<file path="src/rtl/adc_sample_ctrl.sv">
`default_nettype none
// ============================================================================
//  Module   : adc_sample_ctrl
//  Purpose  : Conversion scheduler for the serial ADC receiver (adc_eq).
//             Generates a programmable-rate trigger, pulses the receiver
//             start, captures the 12-bit word on the receiver done strobe,
//             optionally averages 2^AVG_LOG2 conversions and presents a
//             registered sample with a one-cycle valid strobe.
//  Build    : define ADC_AVG_EN to build the averaging accumulator; without
//             it every accepted conversion is presented directly.
//  Ports    : clk_adc, rst_adc (sync, active-high)   clock / reset
//             en, period[15:0], clr_err              scheduling control
//             inicio                                 receiver start pulse
//             band_i, data_i[11:0], garg_i[3:0]      receiver result
//             sample_o[11:0], valid_o                output sample + strobe
//             busy_o, err_o, ovr_o                   status (err/ovr sticky)
//  Revision : 1.0 - initial release
// ============================================================================
module adc_sample_ctrl #(
   parameter int AVG_LOG2 = 2,
   parameter int TMO_CYC  = 32
) (
   input  logic        clk_adc,
   input  logic        rst_adc,
   input  logic        en,
   input  logic [15:0] period,
   input  logic        clr_err,
   output logic        inicio,
   input  logic        band_i,
   input  logic [11:0] data_i,
   input  logic [3:0]  garg_i,
   output logic [11:0] sample_o,
   output logic        valid_o,
   output logic        busy_o,
   output logic        err_o,
   output logic        ovr_o
);

   localparam int TMO_W = $clog2(TMO_CYC + 1);

   typedef enum logic [1:0] {
      S_IDLE  = 2'd0,
      S_START = 2'd1,
      S_CONV  = 2'd2
   } state_t;

   state_t             state;
   state_t             state_nxt;
   logic [15:0]        cnt;
   logic               pending;
   logic [TMO_W-1:0]   tmo;

   logic               tick;
   logic               start_conv;
   logic               got_band;
   logic               timeout;
   logic               idle_off;

   if (AVG_LOG2 < 0 || AVG_LOG2 > 4) begin : g_avg_range_bad
      $error("adc_sample_ctrl: AVG_LOG2 must be within 0..4");
   end

   assign tick       = en && (cnt == 16'd0);
   assign start_conv = (state == S_IDLE) && en && pending;
   assign got_band   = (state == S_CONV) && band_i;
   assign timeout    = (state == S_CONV) && !band_i &&
                       (tmo == TMO_W'(TMO_CYC - 1));
   assign idle_off   = (state == S_IDLE) && !en;

   // ------------------------------------------------------------------
   // Trigger generator. A tick arriving while the previous one is still
   // waiting is merged and flagged as an overrun.
   // ------------------------------------------------------------------
   always_ff @(posedge clk_adc) begin
      if (rst_adc) begin
         cnt     <= 16'd0;
         pending <= 1'b0;
      end else if (!en) begin
         cnt     <= 16'd0;
         pending <= 1'b0;
      end else begin
         if (cnt == 16'd0) begin
            // period 0 behaves as period 1
            cnt <= (period == 16'd0) ? 16'd0 : period - 16'd1;
         end else begin
            cnt <= cnt - 16'd1;
         end
         // a tick in the same cycle as the hand-off keeps the request alive
         if (tick) begin
            pending <= 1'b1;
         end else if (start_conv) begin
            pending <= 1'b0;
         end
      end
   end

   // ------------------------------------------------------------------
   // Control FSM
   // ------------------------------------------------------------------
   always_ff @(posedge clk_adc) begin
      if (rst_adc) begin
         state <= S_IDLE;
      end else begin
         state <= state_nxt;
      end
   end

   always_comb begin
      state_nxt = state;
      inicio    = 1'b0;
      busy_o    = 1'b1;
      case (state)
         S_IDLE: begin
            busy_o = 1'b0;
            if (start_conv) begin
               state_nxt = S_START;
            end
         end
         S_START: begin
            inicio    = 1'b1;
            state_nxt = S_CONV;
         end
         S_CONV: begin
            if (band_i || timeout) begin
               state_nxt = S_IDLE;
            end
         end
         default: begin
            busy_o    = 1'b0;
            state_nxt = S_IDLE;
         end
      endcase
   end

   // Watchdog on the receiver: counts CONV cycles without a done strobe.
   always_ff @(posedge clk_adc) begin
      if (rst_adc) begin
         tmo <= '0;
      end else if (state == S_START) begin
         tmo <= '0;
      end else if (state == S_CONV) begin
         tmo <= tmo + TMO_W'(1);
      end
   end

   // ------------------------------------------------------------------
   // Sticky status flags; a set event beats a simultaneous clear.
   // ------------------------------------------------------------------
   always_ff @(posedge clk_adc) begin
      if (rst_adc) begin
         err_o <= 1'b0;
         ovr_o <= 1'b0;
      end else begin
         if ((got_band && (garg_i != 4'd0)) || timeout) begin
            err_o <= 1'b1;
         end else if (clr_err) begin
            err_o <= 1'b0;
         end
         if (tick && pending) begin
            ovr_o <= 1'b1;
         end else if (clr_err) begin
            ovr_o <= 1'b0;
         end
      end
   end

   // ------------------------------------------------------------------
   // Sample path. data_i is only valid while band_i is high, so it is
   // consumed in that very cycle.
   // ------------------------------------------------------------------
`ifdef ADC_AVG_EN
   localparam int ACC_W = 12 + AVG_LOG2;
   localparam int N_W   = AVG_LOG2 + 1;

   logic [ACC_W-1:0] acc;
   logic [ACC_W-1:0] acc_sum;
   logic [N_W-1:0]   n;
   logic [N_W-1:0]   n_inc;

   assign acc_sum = acc + ACC_W'(data_i);
   assign n_inc   = n + N_W'(1);

   always_ff @(posedge clk_adc) begin
      if (rst_adc) begin
         acc      <= '0;
         n        <= '0;
         sample_o <= 12'd0;
         valid_o  <= 1'b0;
      end else begin
         valid_o <= 1'b0;
         if (got_band) begin
            if (n_inc == N_W'(1 << AVG_LOG2)) begin
               sample_o <= 12'(acc_sum >> AVG_LOG2);
               valid_o  <= 1'b1;
               acc      <= '0;
               n        <= '0;
            end else begin
               acc <= acc_sum;
               n   <= n_inc;
            end
         end else if (timeout || idle_off) begin
            // partial averages are discarded
            acc <= '0;
            n   <= '0;
         end
      end
   end
`else
   logic unused_ok;
   assign unused_ok = idle_off;

   always_ff @(posedge clk_adc) begin
      if (rst_adc) begin
         sample_o <= 12'd0;
         valid_o  <= 1'b0;
      end else begin
         valid_o <= 1'b0;
         if (got_band) begin
            sample_o <= data_i;
            valid_o  <= 1'b1;
         end
      end
   end
`endif

endmodule
`default_nettype wire

</file>
<file path="config.mk">
export PLATFORM = asap7
export DESIGN_NAME = adc_sample_ctrl
export DESIGN_NICKNAME = d
export VERILOG_FILES = /design/src/rtl/adc_sample_ctrl.sv
export SDC_FILE = /design/constraint.sdc
export NUM_CORES = 1
export LEC_CHECK = 0
export BUFFER_PORTS_ARGS = -buffer_cell BUFx2_ASAP7_75t_R
export CAP_MARGIN = 30
export CORE_UTILIZATION = 45
export CORNER = TC
export DETAILED_ROUTE_END_ITERATION = 7
export PLACE_DENSITY = 0.66
export REMOVE_ABC_BUFFERS = 1
export SLEW_MARGIN = 25
export SYNTH_ARGS = -nofsm -noshare
export SYNTH_HDL_FRONTEND = slang
export SYNTH_SLANG_ARGS = --single-unit
</file>
<file path="constraint.sdc">
# times in ps, capacitances in fF
create_clock -name clk_adc -period 510 [get_ports clk_adc]
set_clock_uncertainty 10 [all_clocks]
set_input_delay 51 -clock clk_adc [delete_from_list [all_inputs] [get_ports clk_adc]]
set_output_delay 51 -clock clk_adc [all_outputs]
set_load 0.5 [all_outputs]
</file>
== After elaboration in Yosys (flattened, before gate mapping) ==
Cells that the tools add are included.
Word-level totals
  flip-flop bits (word level): 40
  bits in latches: 0
  RAM bits: 0
  ROM bits: 0
  input port bits: 37
  output and inout port bits: 17
  logic and storage cells: 52
  memories kept: 0
Cells by class
  add/subtract/negate cells: 3
  $mul: 0
  div/mod/pow operators: 0
  $lt $le $gt $ge: 0
  equal/unequal tests: 5
  shift-type cells: 0
  multiplexer cells: 13
  bitwise operators: 1
  reduce and logical (&&, ||, !) cells: 22
Operator list (number)
  16-bit logical NOT: 2
  16-bit two-way mux: 2
  16-bit by 1-bit subtractor with 16-bit output (second input constant): 2
  1-bit logical AND: 8
  1-bit two-way mux: 8
  6-bit by 1-bit adder with 6-bit output (second input constant): 1
  6-bit by 5-bit == test with 1-bit output (second input constant): 1
  2-bit case mux with 3 select lines: 1
  2-bit nonzero test: 3
  2-bit OR reduction: 3
  2-bit two-way mux: 2
  4-bit nonzero test: 1
  2-bit by 1-bit == test with 1-bit output (second input constant): 1
  2-bit == test (second input constant): 1
  2-bit logical NOT: 1
  1-bit logical OR: 2
  2-bit by 1-bit != test with 1-bit output (second input constant): 1
  2-bit != test (second input constant): 1
  2-bit AND reduction: 1
  1-bit logical NOT: 1
  1-bit inverter: 1

== Depth between registers and ports, before layout ==
Gate-level depths: netlist of the first run.
  depth after elaboration: 6
  mapped depth: 7
  depth with buffers taken out: 5

== Worst setup path before layout of the first run ==
No wires, ideal clock.
  path kind: register to register
  start: reg cnt[0]
  end: reg cnt[2]
  arrival time: 250.9 ps
  data required time: 482.0 ps
  path slack: 231.1 ps
  stages on the path, launching flop included: 7
  path buffers: 1
  period minus slack after synthesis: 278.9 ps
  cell sequence: DFFHQNx1 > AND4x2 > AND2x2 > AND3x1 > BUFx3 > AND3x1 > OA21x2
Between the ends
  cells in the longest elaborated chain, start to end: 2
  elaborated cells on any way between the ends: 3
Ends and longest elaborated chain
  start, declared: RTL line 49  | logic [15:0] cnt;
  start signal, assigned: RTL line 84  | cnt <= (period == 16'd0) ? 16'd0 : period - 16'd1;
  start signal, assigned: RTL line 86  | cnt <= cnt - 16'd1;
  16-bit by 1-bit subtractor with 16-bit output or 16-bit logical NOT (tied branches): RTL line 86, 82
  16-bit two-way mux *: RTL line 82  | if (cnt == 16'd0) begin
Every way passes the cells marked *; elsewhere a longest branch is shown, timed or not.
A chain may end at the register's enable or synchronous reset.

== Final worst setup path of the first run ==
  start: reg state[0]
  end: reg err_o
Between the ends
  cells in the longest elaborated chain, start to end: 5
  elaborated cells on any way between the ends: 8
Ends and longest elaborated chain
  start, declared: RTL line 47  | state_t state;
  start signal, assigned: RTL line 104  | state <= state_nxt;
  2-bit == test *: RTL line 65, 66
  1-bit logical AND, on equally long branches: RTL line 65, 66
  1-bit logical AND, on equally long branches: RTL line 154, 66
  1-bit logical OR *: RTL line 154  | if ((got_band && (garg_i != 4'd0)) || timeout) begin
  1-bit two-way mux or 2-bit nonzero test (tied branches)
  end signal, assigned: RTL line 151  | err_o <= 1'b0;
  end signal, assigned: RTL line 155  | err_o <= 1'b1;
  end signal, assigned: RTL line 157  | err_o <= 1'b0;
  end, declared: RTL line 35  | output logic err_o,
Marks and branches as above.

==> summary.md, run 1 <==
| Metric | Value |
|---|---|
| Status | finished clean |
| # DRC | 0 |
| Critical Path RT | approximately 540 ps |
| Count of cell types in the netlist | 35 |
| Post-DRT Antenna Nets | 0 |
| I/O pin count | 54 |
| Top-area cell type share of the netlist area | between 30 and 40% |
| Total placed cells including tap cells | ~360 |
| Hold Vio Cnt, Final | 0 |
| Total power | around 440 uW |
| CTS buffer count | 5 |
| Max stage delay on crit path | 108 ps |
| Routed wire length | 567 um |
| Setup TNS | 0 ps |
| Seq. cell area | approximately 12 um^2 |
| Post-route setup slack | 176 ps |
| Fin crit period | between 300 and 400 ps |
| Critical path's slowest cell | OR3x1 |
| Post-synth ARST share | 0% |
| First-pass detailed-route iteration total | 3 |
| I/O Buffers | 53 |
| Post-route clock period utilization | 65.5% |
| Final Max Tran Viols | 0 |
| Worst-margin pin slew | 210 ps |
| Most numerous cell in the Yosys netlist | DFFHQNx1 |
| Initial core utilization | between 40% and 50% |
| Final Setup Violations | 0 |
| CP top delay family | simple AND/OR/NAND/NOR gates |
| Yosys reg bits | 40 |
| Die Y | roughly 11 um |
| Worst-Skew Late Latency | 54 ps |
| Crit start category | flop |
| Grt ovf | 0 |
| Maxcap violations | 0 |
| P_leak | between 0.03 and 0.04 uW |
| Post-Synthesis Cells | around 260 |
| Buffer and inverter count on the worst path | 1 |
| Root buffer cell | BUFx2 |
| Pre-CTS WS | approximately 180 ps |
| Die ar. | 111 um^2 |
| Most common library cells after synthesis | DFFHQNx1 (40), INVx1 (29), NAND2x1 (22) |
| Vias | approximately 2300 |
| CTS Hold Buffers Added | 0 |
| Grt M2 use | approximately 15% |
| Max_slew headroom | 34.3% |
| Crit path DAT | between 300 and 400 ps |
| M4 Use GR | 2.48% |
| RSZ-0062 raised after global routing | no |
| Detail Placement HPWL | ~440 um |
| Top FF cell, synth | DFFHQNx1 |
| CTS tree | built |
| Layout area overhead | 17.4% |
| Vias in the first global route | 2161 |
| CP Max Fanout | 26 |
| Share of cells above drive strength 1 | around 46% |
| Largest net degree at the start of global routing | 27 |
| M4 WL | between 50 and 60 um |
| Die span in x | roughly 11 um |
| Post-synthesis adder-cell area fraction | 0% |
| Area occupied by multi-input gates | 19.2 um^2 |
| DR iter-0 viols | 63 |
| GPL Wtd Cong | about 0.55 |
| H-tree depth | 2 |
| Vias per inst | just over 6 |
| Xor and xnor area share after synthesis | 10.8% |
| Max Buffers Root-to-Sink | 2 |
| Row cnt | 31 |
| Crit Path Category | reg -> reg |
| Most used routing layer | M2 |
| Fillcell total | 413 |
| HP Class | in -> reg |
| Register area share after synthesis | roughly 35% |
| Main combinational cell family by area after synthesis | simple AND/OR/NAND/NOR gates |
| Yosys warning total | 1 |
| Pwr Density | 11300 mW/mm^2 |
| Hold_ws | roughly 4 ps |
| Antenna Cells | 0 |
| GRT Overall Usage | 6.46% |
| WL/cell | ~1.5 um |
| Simple-gate area share of the yosys netlist | between 30% and 40% |
| Layout Cells excl Fill | about 370 |
| Top cell type by total area after synthesis | DFFHQNx1 |
| M3 WL | approximately 250 um |
| First-pass GRT wire length | roughly 950 um |
| Clock Pin Slew Worst Setup and Hold Paths | approximately 38 ps |
| CP Cell Sequence | INVx1 -> OR3x1 -> OA222x2 -> NOR2x1 |
| # Post-CTS Setup Buffers | 0 |
| Post-synthesis area per instance | ~0.13 um^2 |
| M3 usage | between 10% and 20% |
| Post_cts resized | 0 |
| Largest cells by area after synthesis | DFFHQNx1 (35%), XNOR2x2 (6.8%), NAND2x1 (5.8%) |
| CTS sink cnt | 40 |
| Max IR drop VDD | 2.83 mV |
| Final #Nets | between 300 and 400 |
| Crit. End Element | flop |
| Compound-Gate Fraction of Synth Area | 17.3% |
| R2r setup slk | between 150 and 200 ps |
| DRT M2 WL | roughly 250 um |
| Core area | ~71 um^2 |
| Max Freq | around 3 GHz |
| Cell area after synthesis | about 33 um^2 |
[metrics by stage]
| stage | util (%) | instance area, um^2 |
|---|---|---|
| floorplan | - | 32.1 |
| global placement | 53.2 | 37.8 |
| detailed placement | 53.2 | 37.8 |
| CTS | 54.5 | 38.7 |
| global route | 54.5 | 38.7 |
| finish | 54.5 | 38.7 |
[worst paths after layout]
path / depth (start not counted) / startpoint / end
worst max-delay path: 4 / state[0] / err_o
worst min-delay path: 2 / rst_adc / err_o
worst max register to register: 4 / state[0] / err_o
worst min register to register: 2 / pending / ovr_o
[where the power goes]
| part | total [uW] | switching [uW] | internal [uW] | leakage (uW) |
|---|---|---|---|---|
| logic | 239 | 105 | 134 | 0.0248 |
| clock network | 60.8 | 30.9 | 29.9 | 0.00109 |
| registers | 139 | 17.1 | 122 | 0.00882 |
| total | 438 | 153 | 285 | 0.0347 |
[sequential cells by signal, summed over array words and instances, names as in the netlist]
name	flops
state	2
err_o	1
tmo	6
cnt	16
pending	1
ovr_o	1
sample_o	12
valid_o	1
[layout make-up]
class / instances / share of cell area (%)
Tap cell: 62 / 4.68
Timing Repair Buffer: 53 / 9.99
Clock buffer: 8 / 2.30
Sequential cell: 40 / 30.2
Multi-Input combinational cell: 177 / 49.6
Inverter: 29 / 3.28
[layer usage]
metal  vias up  part of all wire, %
M3          90                   44
M7           -                    0
M6           0                    0
M4          15                  9.0
M1         980                    -
M5           0                  2.5
M2        1197                   45
[cells by family after synthesis]
logic type | Yosys count
compound gates | 50
xor+xnor | 22
buf+inv | 39
flops | 40
simple gates | 105
[cells in the final DEF (no fill, tap or decap), drive strengths merged, types with 12 or more instances in the layout]
cell type and instances:
BUF 61, DFFHQN 40, INV 29, NAND2 22, OA21 16, OR3 16
AND3 16, XNOR2 16, OA211 15, AND2 15, NOR2 12
No activity file was read; power rests on OpenSTA's default activity.
==> run 2, diff against run 1 <==
==> constraint.sdc (replaced) <==
# times in ps, capacitances in fF
create_clock -name clk_adc -period 310 [get_ports clk_adc]
set_clock_uncertainty 10 [all_clocks]
set_input_delay 31 -clock clk_adc [delete_from_list [all_inputs] [get_ports clk_adc]]
set_output_delay 31 -clock clk_adc [all_outputs]
set_load 0.5 [all_outputs]
==> summary.md, run 2 (synthesis results as in run 1) <==
| Metric | Value |
|---|---|
| Vias in the first global route | ~2400 |
| WL/cell | approximately 1.5 um |
| Crit Path Category | reg -> reg |
| RSZ-0062 raised after global routing | no |
| First-pass GRT wire length | a little over 1 mm |
| Fillcell total | about 400 |
| Antenna Cells | 0 |
| Initial core utilization | about 46% |
| Max IR drop VDD | 5.21 mV |
| Post_cts resized | 0 |
| CTS tree | built |
| Root buffer cell | BUFx2 |
| # DRC | 0 |
| Total power | roughly 720 uW |
| Maxcap violations | 0 |
| Area occupied by multi-input gates | roughly 19 um^2 |
| I/O pin count | 54 |
| Critical Path RT | 344 ps |
| Crit path DAT | 323 ps |
| Most frequent CP cell | AND3x1 |
| Worst-margin pin slew | 93.2 ps |
| Reg with most FFs | cnt |
| Row cnt | 31 |
| Vias | 2441 |
| Max Buffers Root-to-Sink | 2 |
| CTS buffer count | 5 |
| Post-DRT Antenna Nets | 0 |
| Status | finished clean |
| DR iter-0 viols | 74 |
| Most common cell after layout, fill and taps aside | BUFx2 |
| Final #Nets | 377 |
| Pwr Density | 17600 mW/mm^2 |
| GPL Wtd Cong | 0.542 |
| Clock Pin Slew Worst Setup and Hold Paths | 40 ps |
| M3 WL | 285 um |
| Detail Placement HPWL | between 400 and 500 um |
| Routed wire length | a little over 600 um |
| Max reg flops | 16 |
| CP Cell Sequence | AND4x1 -> AND2x2 -> AND3x1 -> AND3x1 -> OA21x2 |
| Die ar. | around 110 um^2 |
| Post-route clock period utilization | 93.4% |
| Layout area overhead | 24.6% |
| P_leak | 0.0379 uW |
| Max stage delay on crit path | around 70 ps |
| Setup TNS | 0 ps |
| M4 WL | about 50 um |
| Largest net degree at the start of global routing | 27 |
| I/O Buffers | 53 |
| H-tree depth | 2 |
| Die span in x | 10.6 um |
| Grt ovf | 0 |
| Crit start category | flop |
| GRT Overall Usage | 6.97% |
| Final Max Tran Viols | 0 |
| Fin crit period | roughly 290 ps |
| Die Y | approximately 11 um |
| Biggest regs | cnt x16, sample_o x12, tmo x6 |
| DRT M2 WL | ~260 um |
| Vias per inst | slightly above 6 |
| Crit. End Element | flop |
| Final Setup Violations | 0 |
| Hold Vio Cnt, Final | 0 |
| Worst-Skew Late Latency | approximately 55 ps |
| Seq. cell area | ~12 um^2 |
| Core area | around 70 um^2 |
| Most frequent cells in the layout | BUFx2 (79), DFFHQNx1 (40), INVx1 (29), NAND2x1 (22), OA21x2 (16) |
| Max_slew headroom | a little under three quarters |
| Critical path's slowest cell | DFFHQNx1 |
| HP Class | in -> reg |
| Max Freq | between 3 and 4 GHz |
| CP Max Fanout | 11 |
| First-pass detailed-route iteration total | 4 |
| CTS sink cnt | 40 |
| Share of cells above drive strength 1 | 51.0% |
[run 2: changes by cell type in the layout (fill, tap and decap cells not counted), sizes merged]
cell | previous run | this run
BUF | 61 | 92
INV | 29 | 32
[run 2: metrics by stage]
step                      hold WS (ps)  setup slack (ps)  cells  util (%)  instance area [um^2]
after detailed placement          49.5              22.8    374      54.8                  38.9
after CTS                        0.270              20.2    402      57.7                  41.0
after global routing              2.09              12.1    403      57.8                  41.0
final                             4.18              20.4    403      57.8                  41.0
after floorplan                   18.2              1.37    246         -                  32.1
after global placement            49.4              28.4    374      54.8                  38.9
[run 2: final timing paths]
kind / start / to / slack, ps / cells past startpoint
setup / recovery: cnt[14] / cnt[2] / 20 / 5
hold / removal: period[9] / cnt[9] / 4 / 4
setup reg to reg: cnt[14] / cnt[2] / 20 / 5
hold reg to reg: ovr_o / ovr_o / 55 / 2
[run 2: critical path: cells and delay by family, from the launching register on]
family,cells,cell delay (ps)
and+or+nand+nor,4,175
DFF,1,70
AOI/OAI and AO/OA,1,21
[run 2: routing by layer]
metal,global-route usage [%],part of all wire [%],vias to the layer above
M3,13.5,46,104
M7,0,0,-
M5,2.39,2.9,0
M1,-,-,1048
M4,2.41,8.1,16
M6,0,0,0
M2,15.7,42,1273
[run 2: power by group]
part	switching (uW)	internal (uW)
registers	19.3	200
logic	190	239
clock network	53.4	20.6
[run 2: final cells by class]
cell class,instances,share of cell area (%)
clock buffers,5,0.888
clock inverters,3,0.533
inverters,29,3.09
multi-input cells,177,46.7
flip-flops and latches,40,28.4
well taps,62,4.41
repair buffers,87,15.9
[run 2: repair_timing]
item	CTS	global route
setup endpoints to repair	0	0
setup buffers	0	0
hold buffers	20	1
hold endpoints to repair	21	1
==> run 3, diff against run 2 <==
--- a/config.mk
+++ b/config.mk
@@ -11,7 +11,6 @@
 export CORNER = TC
 export DETAILED_ROUTE_END_ITERATION = 7
 export PLACE_DENSITY = 0.66
-export REMOVE_ABC_BUFFERS = 1
 export SLEW_MARGIN = 25
 export SYNTH_ARGS = -nofsm -noshare
 export SYNTH_HDL_FRONTEND = slang
==> summary.md, run 3 (synthesis results as in run 1) <==
| Metric | Value |
|---|---|
| CTS buffer count | 5 |
| M3 WL | ~290 um |
| Clock Pin Slew Worst Setup and Hold Paths | roughly 34 ps |
| Final Cell Area | between 40 and 50 um^2 |
| Max reg flops | 16 |
| Crit Path Category | reg -> reg |
| Core area | 71.0 um^2 |
| Die ar. | 111 um^2 |
| Sw Share | 35.0% |
| DR iter-0 viols | 49 |
| Post_cts resized | 0 |
| # DRC | 0 |
| Vias per inst | between 6 and 7 |
| Die span in x | ~11 um |
| Reg with most FFs | cnt |
| Sequential fraction of design power | between 20 and 30% |
| DRT M2 WL | roughly 230 um |
| CTS tree | built |
| First-pass detailed-route iteration total | 3 |
| Final Max Tran Viols | 0 |
| Total placed cells including tap cells | ~370 |
| FF-to-FF Start | cnt[8] |
| Share of cells above drive strength 1 | between 50% and 60% |
| Maxcap violations | 0 |
| M4 WL | ~38 um |
| Setup TNS | 0 ps |
| Crit start category | flop |
| Hold Vio Cnt, Final | 0 |
| WL/cell | ~1.5 um |
| Max Freq | about 3.5 GHz |
| Crit path DAT | 316 ps |
| Layout area overhead | 25.0% |
| Hold_ws | slightly above 7 ps |
| I/O pin count | 54 |
| Biggest regs | cnt x16, sample_o x12, tmo x6 |
| Max_slew headroom | approximately 75% |
| GRT Overall Usage | under 10% |
| Total internal power | 480 uW |
| Clk pwr share | a little under an eighth |
| Root buffer cell | BUFx2 |
| Area occupied by multi-input gates | between 15 and 20 um^2 |
| Grt ovf | 0 |
| GPL Wtd Cong | approximately 0.53 |
| CP Max Fanout | 10 |
| Post-DRT Antenna Nets | 0 |
| H-tree depth | 2 |
| Critical Path RT | about 340 ps |
| Worst-Skew Late Latency | approximately 54 ps |
| Detail Placement HPWL | approximately 450 um |
| Psw | about 260 uW |
| First-pass GRT wire length | 1.00 mm |
| Fillcell total | approximately 400 |
| Row cnt | 31 |
| Antenna Cells | 0 |
| P_leak | around 0.038 uW |
| Combinational share of power | 58.7% |
| Vias in the first global route | 2407 |
| Seq. cell area | roughly 12 um^2 |
| Largest net degree at the start of global routing | 27 |
| Max Buffers Root-to-Sink | 2 |
| RSZ-0062 raised after global routing | no |
| Fin crit period | between 200 and 300 ps |
| Final Setup Violations | 0 |
| Layout Cells excl Fill | around 400 |
| Post-route clock period utilization | slightly above 90% |
| Status | finished clean |
| Most common cell after layout, fill and taps aside | BUFx2 |
| Crit. End Element | flop |
| Synth Net Count | about 290 |
| Final #Nets | around 380 |
| I/O Buffers | 53 |
| Die Y | 10.6 um |
| Initial core utilization | 46.4% |
| Most frequent cells in the layout | BUFx2 (80), DFFHQNx1 (40), INVx1 (29), NAND2x1 (22), OA21x2 (16) |
| Worst-margin pin slew | around 80 ps |
| Vias | 2442 |
| Routed wire length | about 600 um |
| R2r setup slk | 28 ps |
| HP Class | in -> reg |
| Pwr Density | roughly 18000 mW/mm^2 |
| Area after DPL | around 39 um^2 |
| CTS sink cnt | 40 |
| Hold path startpoint | period[9] |
| Worst setup startpoint | cnt[8] |
| Max IR drop VDD | between 3 and 4 mV |
==> run 3: cell types whose count changed in the layout (fill, tap and decap cells not counted) <==
| cell | before | now |
|---|---|---|
| INVx3 | 3 | 1 |
| BUFx10 | 0 | 1 |
| BUFx2 | 79 | 80 |
==> run 3: power by group through the flow <==
stage / Combinational (uW) / Clock [uW] / Sequential (uW)
after detailed placement: 428 / 0 / 229
after global placement: 427 / 0 / 229
final: 434 / 84.4 / 221
after CTS: 434 / 86.3 / 221
after global routing: 453 / 90.4 / 223
after floorplan: 372 / 0 / 231
==> run 3: worst max-delay path, stage by stage, from the launching register on <==
cell	delay, ps
DFFHQNx1	71
AND4x1	47
AND2x2	30
AND3x1	56
AND3x1	37
OA21x2	21
==> run 3: timing repair <==
item	4_1_cts	5_1_grt
setup buffers	0	0
hold endpoints to repair	21	1
hold buffers	20	1
==> run 3: final timing paths <==
path | cells past startpoint | endpoint
hold / removal | 4 | cnt[9]
setup reg to reg | 5 | cnt[6]
setup / recovery | 5 | cnt[6]
hold reg to reg | 2 | state[0]
==> run 3: final cells by class <==
cell class | count | area share, %
sequential | 40 | 28.3
inverter | 29 | 3.08
clock inverter | 1 | 0.177
timing repair buffer | 87 | 15.9
tap | 62 | 4.39
multi-input combinational | 177 | 46.6
clock buffer | 7 | 1.56
==> run 3: routing by layer <==
| layer | share of wire, % | up-vias | track usage, % |
|---|---|---|---|
| M1 | - | 1048 | - |
| M7 | 0 | - | 0 |
| M3 | 49 | 105 | 14.0 |
| M4 | 6.4 | 30 | 2.34 |
| M6 | 0 | 0 | 0 |
| M2 | 38 | 1259 | 14.0 |
| M5 | 5.9 | 0 | 3.42 |
==> run 3: per-stage QoR <==
| step | power [uW] | worst slack (ps) | util (%) |
|---|---|---|---|
| after global placement | 655 | 30.8 | 54.8 |
| after CTS | 741 | 27.1 | 57.9 |
| after global routing | 766 | 18.8 | 58.0 |
| final | 739 | 27.8 | 58.0 |
| after detailed placement | 657 | 26.4 | 54.8 |
| after floorplan | 603 | 31.1 | - |
